$ cat src/rtl/mem_arbiter_if.sv
// rtl/mem_arbiter_if.sv - signal bundle between mem_arbiter, both caches and datamem
//
// Purpose: groups the I-cache, D-cache and datamem handshake signals.
// Ports (signals):
//   i_req/i_addr/i_rdata/i_ready                 - I-cache line read
//   d_req/d_we/d_addr/d_wdata/d_rdata/d_ready    - D-cache line fill / write-back
//   mem_req/WriteEnable/memory_address/mem_writedata/mem_readdata/mem_ready - datamem
//   busy                                         - arbiter not idle
// Modports:
//   master - the arbiter (masters datamem, serves both caches)
//   slave  - the environment (caches and datamem)
interface mem_arbiter_if #(
  parameter int ADDR_WIDTH = 32,
  parameter int LINE_WIDTH = 128
);
  logic                  i_req;
  logic [ADDR_WIDTH-1:0] i_addr;
  logic [LINE_WIDTH-1:0] i_rdata;
  logic                  i_ready;

  logic                  d_req;
  logic                  d_we;
  logic [ADDR_WIDTH-1:0] d_addr;
  logic [LINE_WIDTH-1:0] d_wdata;
  logic [LINE_WIDTH-1:0] d_rdata;
  logic                  d_ready;

  logic                  mem_req;
  logic                  WriteEnable;
  logic [ADDR_WIDTH-1:0] memory_address;
  logic [LINE_WIDTH-1:0] mem_writedata;
  logic [LINE_WIDTH-1:0] mem_readdata;
  logic                  mem_ready;

  logic                  busy;

  modport master (
    input  i_req, i_addr, d_req, d_we, d_addr, d_wdata, mem_readdata, mem_ready,
    output i_rdata, i_ready, d_rdata, d_ready,
    output mem_req, WriteEnable, memory_address, mem_writedata, busy
  );

  modport slave (
    output i_req, i_addr, d_req, d_we, d_addr, d_wdata, mem_readdata, mem_ready,
    input  i_rdata, i_ready, d_rdata, d_ready,
    input  mem_req, WriteEnable, memory_address, mem_writedata, busy
  );
endinterface

$ cat src/rtl/mem_arbiter.sv
// rtl/mem_arbiter.sv - I/D cache line arbiter in front of the shared datamem
//
// Purpose: serialises line transactions from the instruction cache (read-only)
// and the data cache (read/write) onto one memory port, one at a time. The
// request is latched at grant. D wins a tie unless it has already taken
// MAX_D_BURST grants in a row while I was waiting, in which case I goes next.
// Ports:
//   clk - rising-edge clock
//   rst - asynchronous active-low reset
//   bus - mem_arbiter_if.master (cache request/response, datamem, busy)
module mem_arbiter #(
  parameter int ADDR_WIDTH  = 32,
  parameter int LINE_WIDTH  = 128,
  parameter int MAX_D_BURST = 4
) (
  input  logic          clk,
  input  logic          rst,
  mem_arbiter_if.master bus
);

  localparam int CNT_W = $clog2(MAX_D_BURST + 1);
  localparam logic [CNT_W-1:0] BURST_MAX = CNT_W'(MAX_D_BURST);

  typedef enum logic [1:0] {IDLE, BUSY, RESP} state_e;
  typedef enum logic {OWN_I, OWN_D} owner_e;

  state_e                state_q,   state_d;
  owner_e                owner_q,   owner_d;
  logic [ADDR_WIDTH-1:0] addr_q,    addr_d;
  logic                  we_q,      we_d;
  logic [LINE_WIDTH-1:0] wdata_q,   wdata_d;
  logic [LINE_WIDTH-1:0] i_rdata_q, i_rdata_d;
  logic [LINE_WIDTH-1:0] d_rdata_q, d_rdata_d;
  logic [CNT_W-1:0]      burst_q,   burst_d;

  logic pick_d;
  logic pick_i;

  // D is refused only when I is waiting and D has used up its burst allowance.
  assign pick_d = bus.d_req && (!bus.i_req || (burst_q != BURST_MAX));
  assign pick_i = bus.i_req && !pick_d;

  always_comb begin
    state_d   = state_q;
    owner_d   = owner_q;
    addr_d    = addr_q;
    we_d      = we_q;
    wdata_d   = wdata_q;
    i_rdata_d = i_rdata_q;
    d_rdata_d = d_rdata_q;
    burst_d   = burst_q;

    case (state_q)
      IDLE: begin
        if (pick_d) begin
          state_d = BUSY;
          owner_d = OWN_D;
          addr_d  = bus.d_addr;
          we_d    = bus.d_we;
          wdata_d = bus.d_wdata;
          // Only grants that overtake a waiting I count toward the burst.
          if (!bus.i_req) begin
            burst_d = '0;
          end else if (burst_q != BURST_MAX) begin
            burst_d = burst_q + CNT_W'(1);
          end
        end else if (pick_i) begin
          state_d = BUSY;
          owner_d = OWN_I;
          addr_d  = bus.i_addr;
          we_d    = 1'b0;
          wdata_d = '0;
          burst_d = '0;
        end
      end
      BUSY: begin
        if (bus.mem_ready) begin
          state_d = RESP;
          if (!we_q) begin
            if (owner_q == OWN_D) begin
              d_rdata_d = bus.mem_readdata;
            end else begin
              i_rdata_d = bus.mem_readdata;
            end
          end
        end
      end
      RESP: begin
        state_d = IDLE;
      end
      default: begin
        state_d = IDLE;
      end
    endcase
  end

  always_ff @(posedge clk or negedge rst) begin
    if (!rst) begin
      state_q   <= IDLE;
      owner_q   <= OWN_I;
      addr_q    <= '0;
      we_q      <= 1'b0;
      wdata_q   <= '0;
      i_rdata_q <= '0;
      d_rdata_q <= '0;
      burst_q   <= '0;
    end else begin
      state_q   <= state_d;
      owner_q   <= owner_d;
      addr_q    <= addr_d;
      we_q      <= we_d;
      wdata_q   <= wdata_d;
      i_rdata_q <= i_rdata_d;
      d_rdata_q <= d_rdata_d;
      burst_q   <= burst_d;
    end
  end

  assign bus.mem_req        = (state_q == BUSY);
  assign bus.WriteEnable    = (state_q == BUSY) && we_q;
  assign bus.memory_address = addr_q;
  assign bus.mem_writedata  = wdata_q;
  assign bus.i_rdata        = i_rdata_q;
  assign bus.d_rdata        = d_rdata_q;
  assign bus.i_ready        = (state_q == RESP) && (owner_q == OWN_I);
  assign bus.d_ready        = (state_q == RESP) && (owner_q == OWN_D);
  assign bus.busy           = (state_q != IDLE);

endmodule

$ cat src/flat_wrapper.sv
// flat-port wrapper written by rule: the top's interface ports become plain ports
module mem_arbiter_flat 
#(
  parameter int ADDR_WIDTH  = 32,
  parameter int LINE_WIDTH  = 128,
  parameter int MAX_D_BURST = 4
)
  (clk, rst, bus_i_req, bus_i_addr, bus_d_req, bus_d_we, bus_d_addr, bus_d_wdata, bus_mem_readdata, bus_mem_ready, bus_i_rdata, bus_i_ready, bus_d_rdata, bus_d_ready, bus_mem_req, bus_WriteEnable, bus_memory_address, bus_mem_writedata, bus_busy);
  mem_arbiter_if #(.ADDR_WIDTH(ADDR_WIDTH), .LINE_WIDTH(LINE_WIDTH)) bus_i ();
  input  logic clk;
  input  logic rst;
  input wire logic [$bits(bus_i.i_req)-1:0] bus_i_req;
  input wire logic [$bits(bus_i.i_addr)-1:0] bus_i_addr;
  input wire logic [$bits(bus_i.d_req)-1:0] bus_d_req;
  input wire logic [$bits(bus_i.d_we)-1:0] bus_d_we;
  input wire logic [$bits(bus_i.d_addr)-1:0] bus_d_addr;
  input wire logic [$bits(bus_i.d_wdata)-1:0] bus_d_wdata;
  input wire logic [$bits(bus_i.mem_readdata)-1:0] bus_mem_readdata;
  input wire logic [$bits(bus_i.mem_ready)-1:0] bus_mem_ready;
  output wire logic [$bits(bus_i.i_rdata)-1:0] bus_i_rdata;
  output wire logic [$bits(bus_i.i_ready)-1:0] bus_i_ready;
  output wire logic [$bits(bus_i.d_rdata)-1:0] bus_d_rdata;
  output wire logic [$bits(bus_i.d_ready)-1:0] bus_d_ready;
  output wire logic [$bits(bus_i.mem_req)-1:0] bus_mem_req;
  output wire logic [$bits(bus_i.WriteEnable)-1:0] bus_WriteEnable;
  output wire logic [$bits(bus_i.memory_address)-1:0] bus_memory_address;
  output wire logic [$bits(bus_i.mem_writedata)-1:0] bus_mem_writedata;
  output wire logic [$bits(bus_i.busy)-1:0] bus_busy;
  assign bus_i.i_req = bus_i_req;
  assign bus_i.i_addr = bus_i_addr;
  assign bus_i.d_req = bus_d_req;
  assign bus_i.d_we = bus_d_we;
  assign bus_i.d_addr = bus_d_addr;
  assign bus_i.d_wdata = bus_d_wdata;
  assign bus_i.mem_readdata = bus_mem_readdata;
  assign bus_i.mem_ready = bus_mem_ready;
  assign bus_i_rdata = bus_i.i_rdata;
  assign bus_i_ready = bus_i.i_ready;
  assign bus_d_rdata = bus_i.d_rdata;
  assign bus_d_ready = bus_i.d_ready;
  assign bus_mem_req = bus_i.mem_req;
  assign bus_WriteEnable = bus_i.WriteEnable;
  assign bus_memory_address = bus_i.memory_address;
  assign bus_mem_writedata = bus_i.mem_writedata;
  assign bus_busy = bus_i.busy;
  mem_arbiter #(.ADDR_WIDTH(ADDR_WIDTH), .LINE_WIDTH(LINE_WIDTH), .MAX_D_BURST(MAX_D_BURST)) u_core (.clk(clk), .rst(rst), .bus(bus_i));
endmodule
$ cat config.mk
export PLATFORM = asap7
export DESIGN_NAME = mem_arbiter_flat
export DESIGN_NICKNAME = d
export VERILOG_FILES = /design/src/rtl/mem_arbiter_if.sv /design/src/rtl/mem_arbiter.sv /design/src/flat_wrapper.sv
export SDC_FILE = /design/constraint.sdc
export NUM_CORES = 1
export LEC_CHECK = 0
export BUFFER_PORTS_ARGS = -buffer_cell BUFx4_ASAP7_75t_R
export CORE_MARGIN = 1
export CORE_UTILIZATION = 40
export CORNER = WC
export CTS_BUF_LIST = BUFx16f_ASAP7_75t_R
export DETAILED_ROUTE_END_ITERATION = 7
export MAX_ROUTING_LAYER = M5
export PLACE_DENSITY_LB_ADDON = 0.25
export SKIP_CTS_REPAIR_TIMING = 1
export SYNTH_ARGS = -nofsm -noshare
export SYNTH_HDL_FRONTEND = slang
export SYNTH_SLANG_ARGS = --single-unit
export TNS_END_PERCENT = 1
$ cat constraint.sdc
# times in ps, capacitances in fF
create_clock -name clk -period 590 [get_ports clk]
set_input_delay 29.5 -clock clk [delete_from_list [all_inputs] [get_ports clk]]
set_output_delay 29.5 -clock clk [all_outputs]
set_load 1 [all_outputs]
### Word-level counts from Yosys, hierarchy flattened

Index checks and enable logic that the tools add are counted.

* register bits: 423
* output and inout port bits: 421

* add/sub/neg operators: 1
* equal/unequal tests: 6
* multiplexer cells: 15
* bitwise gates (word level): 2
* reduce and logical (&&, ||, !) cells: 16

Operator list (count)
* 128-bit 2-to-1 mux: 2
* 32-bit 2-to-1 mux: 2
* 3-bit 2-to-1 mux: 4
* 4-bit AND reduction: 2
* 2-bit 2-to-1 mux: 3
* 3-bit != test, second input constant: 2
* 1-bit logical AND: 5
* 2-bit case mux with 2 select lines: 1
* 2-bit AND reduction: 2
* 2-bit nonzero test: 2
* 3-bit by 1-bit adder with 3-bit output, second input constant: 1
* 1-bit 2-to-1 mux: 3
* 3-bit by 1-bit != test with 1-bit output, second input constant: 1
* 3-bit AND reduction: 1
* 2-bit by 1-bit equality test with 1-bit output, second input constant: 1
* 2-bit equality test, second input constant: 1
* 1-bit zero test: 2
* 2-bit zero test: 1
* 2-bit != test, second input constant: 1
* 1-bit inverter: 2
* 1-bit logical OR: 1

### Logic depth before layout (Yosys ltp)

Gate-level depths: netlist of run 1.

* word-level depth: 8
* gate-level depth with buffers: 8

### Worst setup path after synthesis of run 1

OpenSTA, ideal clock, no wires.

* path kind: register -> register
* start: register u_core.state_q[0]
* end: register u_core.d_rdata_q[42] (netlist: u_core.bus.d_rdata[42])
* arrival: 359.5 ps
* path slack: 195.8 ps
* cell stages (with the launch flop): 6
* buffers on the path: 2
* path through: DFFASRHQNx1 > INVx1 > AND5x2 > BUFx3 > BUFx2 > AO21x1

* cells in the longest elaborated chain, start to end: 2

Ends and longest elaborated chain
* start, declared: line mem_arbiter.sv:27 `state_e state_q, state_d;`
* start signal, assigned: line mem_arbiter.sv:108 `state_q <= state_d;`
* 2-bit by 1-bit equality test with 1-bit output: line mem_arbiter.sv:53 `case (state_q)`
* 4-bit AND reduction (no source line)
* end signal, assigned: line mem_arbiter.sv:114 `d_rdata_q <= d_rdata_d;`
* end, declared: line mem_arbiter.sv:33 `logic [LINE_WIDTH-1:0] d_rdata_q, d_rdata_d;`

No other way between the ends.
A chain may end at the register's enable or synchronous reset.

### Worst setup path in the final report of run 1

* start: register u_core.state_q[0]
* end: register u_core.i_rdata_q[41] (netlist: u_core.bus.i_rdata[41])

* cells in the longest elaborated chain, start to end: 2

Ends and longest elaborated chain
* 2-bit by 1-bit equality test with 1-bit output: line mem_arbiter.sv:53
* 4-bit AND reduction (no source line)
* end signal, assigned: line mem_arbiter.sv:113 `i_rdata_q <= i_rdata_d;`
* end, declared: line mem_arbiter.sv:32 `logic [LINE_WIDTH-1:0] i_rdata_q, i_rdata_d;`

No other way between the ends.

==> flow_summary.ini, run 1 <==
[outcome]
status = complete, but fails checks
violations = hold timing

[routing]
post_drt_wl_per_cell_um = 2.22
wl_m4_um = 1300
routed_wl_um = 8100
first_pass_iters = 4
viasPerCell = 6.29
wl_m2_um = 2810
drtIter0Drc = 508
drcViolationCount = 0
num_vias = 22895
detail-route-antenna-nets = 0
top_layer = M5
wl_m3_um = 3620

[critical_path]
critPathCaptureType = flop
crit_type = reg -> reg
arrival_ps = 609
cp-start-kind = flop
r2r_setup_slack_ps = 77
path_max_fanout = 59
cp.required_ps = 686
r2r_cells = 5

[final_layout]
finalNetCount = 3709
fin_cells = 3642
final_core_util_pct = 59.9
fillers = 3328
drive_gt1_share_pct = 37.5
antenna_cells = 0
area_delta_synth_final_pct = 48.6

[power]
powerDensity_nw_per_um2 = 8840
ir_drop_mv = 3.70
total_power_mw = 3.57
p_seq_share_pct = 37.8
p_int_mw = 2.40
power_frac_comb_pct = 48.9
switching_power_mw = 1.17
clkPwrFrac_pct = 13.3
p_leak_nw = 4150
switching_share_pct = 32.8

[timing]
post-route-min-period_ps = 513
setup_tns_ps = 0
final-max-slew-violation-count = 0
hold_slack_ps = -1.77
rsz0062_at_grt = no
setup_viol = 0
min_period_over_period_pct = 87.0
hold_viol = 1
fmax_mhz = 1950
clock_skew_ps = 13.0
slew_headroom_pct = 10.7
worst_slack_ps = 76.7
tightest_slew_ps = 286

[synthesis]
syn_area_um2 = 272
synth_top_area_share_pct = 59.0
yosys.area.top_type = DFFASRHQNx1
ys_seq_area_share_pct = 59.0
synth_flop_cell = DFFASRHQNx1
synth_xor_xnor_area_share_pct = 0
synth_comb_area_leader = simple AND/OR/NAND/NOR gates
syn_inst = 1892
netlist-cell-type-count = 22
netlist_top_cells_area = DFFASRHQNx1 (59%), AO21x1 (13%), NOR2x1 (8.2%)
synth_async_sr_flop_share_pct = 100
ys_seq_elements = 423
yosys-top-cells-count = INVx1 (426), DFFASRHQNx1 (423), AO21x1 (391)
synth_most_common_cell = INVx1
syn_avg_cell_area_um2 = 0.144
synth_simple_gate_area_share_pct = 15.1
synth-adder-area-share_pct = 0
synth_warnings = 1
synth_compound_area_share_pct = 14.3

[clock_tree]
cts_root_buf = BUFx16f
cts_max_level = 1
cts_buffers = 25
insertion_delay_ps = 109
cts_max_path_buffers = 3
cts_tree = built
clk_pin_slew_ps = 25
clock-sinks = 423

[floorplan]
die_h_um = 28.1
io_pins = 747
start_util_pct = 40.3
core_region_area_um2 = 675
fp.dieArea_um2 = 788
fp.dieW_um = 28.1
rows = 96

[placement]
place.gp.congestion = 0.646
dp_cells = 3192
post-place-ws_ps = 106
portBuffers = 746
place_hpwl_um = 6100

[grt]
grt_pass1_vias = 19271
overflow = 0
grt_pass1_wl_um = 11500
grt_max_degree = 89
track_usage_pct = 15.1

[hold_path]
holdPathStages = 3
hp-class = in -> reg

[run]
maxCapViolations = 0
## area by class of cell
class	instances	area [um2]	share of cell area, %
clock inverter	20	1.60	0.397
inverter	426	18.6	4.61
multi-input combinational	893	79.9	19.8
timing repair buffer	1191	110	27.2
tie	423	18.5	4.58
tap	241	7.03	1.74
clock buffer	25	8.02	1.98
sequential	423	160	39.7
## worst paths after layout
path | from | to
max in group asynchronous | rst | u_core.bus.d_rdata[14]$_DFFE_PN0P_
worst max register to register | u_core.state_q[0]$_DFFE_PN0P_ | u_core.bus.i_rdata[41]$_DFFE_PN0P_
worst min register to register | u_core.bus.mem_writedata[42]$_DFFE_PN0P_ | u_core.bus.mem_writedata[42]$_DFFE_PN0P_
worst max-delay path | u_core.state_q[0]$_DFFE_PN0P_ | u_core.bus.i_rdata[41]$_DFFE_PN0P_
worst min-delay path | bus_i_req | u_core.bus.mem_writedata[27]$_DFFE_PN0P_
min in group asynchronous | rst | u_core.bus.i_rdata[53]$_DFFE_PN0P_
## cell families after synthesis
group	after synthesis
AO/OA/AOI/OAI	430
buffers and inverters	575
flip-flops	423
other	1
AND/OR/NAND/NOR	463
## cell usage in the layout, fill, tap and decap left out, types with 2 or more instances in the layout
cell	count
AND2x2	2
AND3x1	134
AND5x2	2
AO21x1	391
BUFx16f	25
BUFx2	420
BUFx3	5
BUFx4	745
BUFx5	6
BUFx6f	13
DFFASRHQNx1	423
INVx1	429
INVx2	6
INVx3	6
INVx4	3
NAND2x1	2
NOR2x1	256
OA211x2	32
OA21x2	3
OAI21x1	2
OR3x1	64
TIEHIx1	423
## sequential cells by signal, summed over array words and instances, names as in the netlist
signal	count
u_core.bus.i_rdata	128
u_core.owner_q	1
u_core.bus.d_rdata	128
u_core.we_q	1
u_core.state_q	2
u_core.bus.memory_address	32
u_core.bus.mem_writedata	128
u_core.burst_q	3
## power by group through the flow
| stage | registers, mW | clock network (mW) | logic [mW] |
|---|---|---|---|
| after floorplan | 1.33 | 0 | 0.991 |
| after global placement | 1.36 | 0 | 1.70 |
| after detailed placement | 1.36 | 0 | 1.71 |
| after CTS | 1.35 | 0.480 | 1.72 |
| after global routing | 1.37 | 0.499 | 1.83 |
| final | 1.35 | 0.475 | 1.75 |
## per-stage QoR
| stage | instance area, um2 | hold slack (ps) |
|---|---|---|
| after floorplan | 290 | 1.25 |
| after global placement | 365 | 43.4 |
| after detailed placement | 365 | 44.3 |
| after CTS | 375 | -78.8 |
| after global routing | 404 | -0.182 |
| final | 404 | -1.77 |
## metal layers
layer,vias up,global-route usage [%]
M1,8348,-
M2,12187,26.4
M3,1961,20.9
M4,399,6.77
M5,0,3.63
M6,0,-
M7,-,-
## critical path: stages, from the launching register on
cell	delay (ps)
DFFASRHQNx1	117
INVx1	57
AND5x2	90
BUFx5	88
NOR2x1	49
AO21x1	42
Note: power is estimated with default switching activity, not from simulation.
==> run 2: changes to the inputs <==
--- a/config.mk
+++ b/config.mk
@@ -12,7 +12,7 @@
 export CTS_BUF_LIST = BUFx16f_ASAP7_75t_R
 export DETAILED_ROUTE_END_ITERATION = 7
 export MAX_ROUTING_LAYER = M5
-export PLACE_DENSITY_LB_ADDON = 0.25
+export PLACE_DENSITY = 0.75
 export SKIP_CTS_REPAIR_TIMING = 1
 export SYNTH_ARGS = -nofsm -noshare
 export SYNTH_HDL_FRONTEND = slang
==> flow_summary.ini, run 2 (synthesized netlist as in run 1, its figures left out) <==
[hold_path]
hp-class = in -> async

[floorplan]
fp.dieArea_um2 = 788
die_h_um = 28.1
start_util_pct = 40.3
rows = 96
io_pins = 747
core_region_area_um2 = 675
fp.dieW_um = 28.1

[clock_tree]
insertion_delay_ps = 106
clk_pin_slew_ps = 25
clock-sinks = 423
cts_max_path_buffers = 3
cts_max_level = 1
cts_buffers = 25
cts_root_buf = BUFx16f
cts_tree = built

[final_layout]
drive_gt1_share_pct = 37.5
final_common_cell = BUFx4
area_delta_synth_final_pct = 48.7
final_cell_mix = BUFx4 (745), INVx1 (428), DFFASRHQNx1 (423), TIEHIx1 (423), BUFx2 (420)
finalNetCount = 3710
antenna_cells = 0

[power]
p_leak_nw = 4150
p_int_mw = 2.40
ir_drop_mv = 3.93
switching_power_mw = 1.19
switching_share_pct = 33.1
p_seq_share_pct = 37.7
clkPwrFrac_pct = 13.4
power_frac_comb_pct = 48.9
powerDensity_nw_per_um2 = 8880

[routing]
viasPerCell = 6.29
num_vias = 22922
post_drt_wl_per_cell_um = 2.23
first_pass_iters = 4
drtIter0Drc = 628
routed_wl_um = 8140
drcViolationCount = 0
detail-route-antenna-nets = 0

[timing]
post-route-min-period_ps = 511
clock_skew_ps = 10.0
slew_headroom_pct = 22.7
min_period_over_period_pct = 86.6
tightest_slew_ps = 247
hold_slack_ps = -1.37
fmax_mhz = 1960
hold_viol = 4
worst_slack_ps = 79.2
final-max-slew-violation-count = 0
rsz0062_at_grt = no
setup_tns_ps = 0
setup_viol = 0

[critical_path]
path_buf_inv = 2
r2r_cells = 5
cp-start-kind = flop
cpLargestDelayFamily = simple AND/OR/NAND/NOR gates
cp.required_ps = 682
critPathCaptureType = flop
cp_slowest_cell = AND5x2
path_max_fanout = 42
critPathLaunch = u_core.state_q[0]$_DFFE_PN0P_
crit_type = reg -> reg
arrival_ps = 602
crit_end = u_core.bus.i_rdata[38]$_DFFE_PN0P_
cp.depth = 5
slowest_delay_ps = 119
r2r_end = u_core.bus.i_rdata[38]$_DFFE_PN0P_
r2r_setup_slack_ps = 79
path_cells = INVx1, AND5x2, BUFx5, NOR2x1, AO21x1
r2r-start = u_core.state_q[0]$_DFFE_PN0P_

[placement]
post-place-ws_ps = 92.5
place_hpwl_um = 5980
portBuffers = 746
place.gp.congestion = 0.674

[grt]
track_usage_pct = 14.7
grt_pass1_vias = 19501
overflow = 0
grt_max_degree = 83
grt_pass1_wl_um = 11400

[outcome]
status = complete, but fails checks
violations = hold timing

[run]
maxCapViolations = 0
run 2: power groups by stage:
stage / clock network, mW / registers (mW) / logic, mW
floorplan: 0 / 1.33 / 0.991
global placement: 0 / 1.36 / 1.68
detailed placement: 0 / 1.36 / 1.70
CTS: 0.483 / 1.35 / 1.71
global route: 0.503 / 1.37 / 1.83
finish: 0.480 / 1.35 / 1.76
run 2: how the worst min path moves through the flow:
stage / startpoint / endpoint / slack [ps] / cells past startpoint
after floorplan: rst / u_core.burst_q[0]$_DFFE_PN0P_ / 1 / 0
final: rst / u_core.bus.d_rdata[56]$_DFFE_PN0P_ / -1 / 3
after global routing: bus_d_wdata[107] / u_core.bus.mem_writedata[107]$_DFFE_PN0P_ / -0.4 / 4
after global placement: rst / u_core.bus.i_rdata[16]$_DFFE_PN0P_ / 54 / 1
after CTS: rst / u_core.bus.d_rdata[29]$_DFFE_PN0P_ / -69 / 1
after detailed placement: rst / u_core.bus.i_rdata[16]$_DFFE_PN0P_ / 54 / 1
run 2: tightest hold or removal path: cells and delay by family:
| family | cells | cell delay, ps |
|---|---|---|
| buf+inv | 3 | 119 |
run 2: per-stage QoR:
stage / utilization (%) / instance area (um2) / total power, mW / std cells
3_5_place_dp: 54.1 / 365 / 3.07 / 3195
6_report: 59.9 / 404 / 3.59 / 3643
4_1_cts: 55.6 / 375 / 3.55 / 3240
2_1_floorplan: - / 290 / 2.32 / 2314
3_3_place_gp: 54.1 / 365 / 3.04 / 3195
5_1_grt: 59.9 / 404 / 3.71 / 3643
run 2: final cells by class:
cell class                 instances  area, um2
fill                            2935        270
sequential                       423        160
timing repair buffer            1192        110
multi-input combinational        893       79.9
inverter                         426       18.6
tie                              423       18.5
clock buffer                      25       8.02
tap                              241       7.03
clock inverter                    20       1.92
run 2: per-layer routing:
layer | track usage, % | vias up | wire (um)
M7 | - | - | 0
M6 | - | 0 | 0
M5 | 3.28 | 0 | 347
M4 | 7.08 | 360 | 1450
M3 | 20.4 | 2093 | 3700
M2 | 25.4 | 12119 | 2640
M1 | - | 8350 | -
==> run 3: changes to the inputs <==
--- a/config.mk
+++ b/config.mk
@@ -5,14 +5,15 @@
 export SDC_FILE = /design/constraint.sdc
 export NUM_CORES = 1
 export LEC_CHECK = 0
-export BUFFER_PORTS_ARGS = -buffer_cell BUFx4_ASAP7_75t_R
+export CORE_ASPECT_RATIO = 0.9
 export CORE_MARGIN = 1
 export CORE_UTILIZATION = 40
 export CORNER = WC
 export CTS_BUF_LIST = BUFx16f_ASAP7_75t_R
 export DETAILED_ROUTE_END_ITERATION = 7
+export DONT_BUFFER_PORTS = 1
 export MAX_ROUTING_LAYER = M5
-export PLACE_DENSITY = 0.75
+export PLACE_DENSITY = 0.65
 export SKIP_CTS_REPAIR_TIMING = 1
 export SYNTH_ARGS = -nofsm -noshare
 export SYNTH_HDL_FRONTEND = slang
==> constraint.sdc (replaced) <==
# times in ps, capacitances in fF
create_clock -name clk -period 560 [get_ports clk]
set_input_delay 28 -clock clk [delete_from_list [all_inputs] [get_ports clk]]
set_output_delay 28 -clock clk [all_outputs]
set_load 1 [all_outputs]
==> flow_summary.ini, run 3 (synthesized netlist as in run 1, its figures left out) <==
[outcome]
status = complete, but fails checks
violations = hold timing, slew limit

[power]
ir_drop_mv = 5.81
powerDensity_nw_per_um2 = 9790
p_leak_nw = 2840
total_power_mw = 3.27

[grt]
grt_max_degree = 162
track_usage_pct = 12.4
grt_pass1_vias = 15848
grt_pass1_wl_um = 9530
overflow = 0

[routing]
wl_m2_um = 2270
wl_m3_um = 3200
wl_m4_um = 1240
num_vias = 20265
first_pass_iters = 4
detail-route-antenna-nets = 0
routed_wl_um = 7210
drtIter0Drc = 489
viasPerCell = 6.81
drcViolationCount = 0
post_drt_wl_per_cell_um = 2.42

[timing]
final-max-slew-violation-count = 188
min_period_over_period_pct = 90.7
hold_viol = 228
slew_headroom_pct = -26.4
rsz0062_at_grt = no
tightest_slew_ps = 404
fmax_mhz = 1970
clock_skew_ps = 11.6
hold_slack_ps = -72.3
setup_viol = 0
setup_tns_ps = 0
post-route-min-period_ps = 508
worst_slack_ps = 52.1

[critical_path]
cp-start-kind = flop
r2r_end = u_core.bus.i_rdata[127]$_DFFE_PN0P_
critPathCaptureType = flop
cpLargestDelayFamily = buffers and inverters
slowest_delay_ps = 116
r2r_setup_slack_ps = 52
r2r_cells = 7
arrival_ps = 607
r2r-start = u_core.state_q[0]$_DFFE_PN0P_
path_buf_inv = 4
cp.required_ps = 660
crit_type = reg -> reg
critPathLaunch = u_core.state_q[0]$_DFFE_PN0P_
cp_slowest_cell = DFFASRHQNx1
path_cells = INVx1, AND5x2, BUFx6f, BUFx2, NOR2x1, AO21x1, BUFx2
crit_end = u_core.bus.i_rdata[127]$_DFFE_PN0P_
path_max_fanout = 24
crit_path_frequent_cell = BUFx2
cp.depth = 7

[run]
maxCapViolations = 0

[hold_path]
hp-class = in -> reg

[placement]
portBuffers = 0
place.gp.congestion = 0.674
post-place-ws_ps = 87.1
dp_cells = 2436
placed_area_um2 = 289
place_hpwl_um = 5070

[clock_tree]
cts_max_level = 1
cts_root_buf = BUFx16f
clk_pin_slew_ps = 24
cts_buffers = 24
cts_max_path_buffers = 3
clock-sinks = 423
cts_tree = built
insertion_delay_ps = 107

[floorplan]
fp.dieW_um = 29.5
io_pins = 747
rows = 91
die_h_um = 26.7
core_region_area_um2 = 674
start_util_pct = 40.3
fp.dieArea_um2 = 788

[final_layout]
final_core_util_pct = 49.7
fillers = 3100
design_area_um2 = 335
final_common_cell = BUFx2
finalNetCount = 3057
fin_cells = 2977
final_cell_mix = BUFx2 (516), INVx1 (428), DFFASRHQNx1 (423), TIEHIx1 (423), AO21x1 (391)
drive_gt1_share_pct = 22.7
antenna_cells = 0
area_delta_synth_final_pct = 23.1
run 3: cell types whose count changed in the layout (fill, tap and decap cells not counted), moves of 2 or more:
cell,change
BUFx5,-4
BUFx2,+96
BUFx6f,+2
INVx3,+2
INVx4,-2
BUFx3,-2
BUFx24,+2
BUFx4,-745
run 3: how the worst min path moves through the flow:
stage	startpoint	endpoint	slack [ps]	depth (start not counted)
3_3_place_gp	rst	u_core.bus.d_rdata[87]$_DFFE_PN0P_	4	0
3_5_place_dp	rst	u_core.bus.i_rdata[87]$_DFFE_PN0P_	4	0
6_report	bus_mem_readdata[123]	u_core.bus.d_rdata[123]$_DFFE_PN0P_	-72	1
4_1_cts	rst	u_core.bus.i_rdata[87]$_DFFE_PN0P_	-117	0
2_1_floorplan	rst	u_core.burst_q[0]$_DFFE_PN0P_	-0.2	0
5_1_grt	bus_mem_readdata[123]	u_core.bus.d_rdata[123]$_DFFE_PN0P_	-80	1
run 3: cell type report:
| type | instances | area, um2 | area share (%) |
|---|---|---|---|
| Tap cell | 228 | 6.65 | 1.99 |
| Inverter | 426 | 18.6 | 5.57 |
| Tie cell | 423 | 18.5 | 5.53 |
| Timing Repair Buffer | 540 | 41.2 | 12.3 |
| Multi-Input combinational cell | 893 | 79.9 | 23.9 |
| Sequential cell | 423 | 160 | 47.9 |
| Clock inverter | 20 | 1.65 | 0.492 |
| Clock buffer | 24 | 7.70 | 2.30 |
run 3: routing by layer:
layer | GRT usage (%) | vias up | share of wire (%)
M5 | 3.72 | 0 | 6.9
M7 | - | - | 0
M1 | - | 7044 | -
M4 | 6.48 | 428 | 17
M2 | 20.3 | 10730 | 32
M3 | 17.1 | 2063 | 44
M6 | - | 0 | 0
run 3: where the power goes:
part	switching [mW]	internal [mW]	total [mW]
Combinational	0.712	0.641	1.35
Sequential	0.213	1.22	1.43
Clock	0.247	0.241	0.488
Total	1.17	2.10	3.27
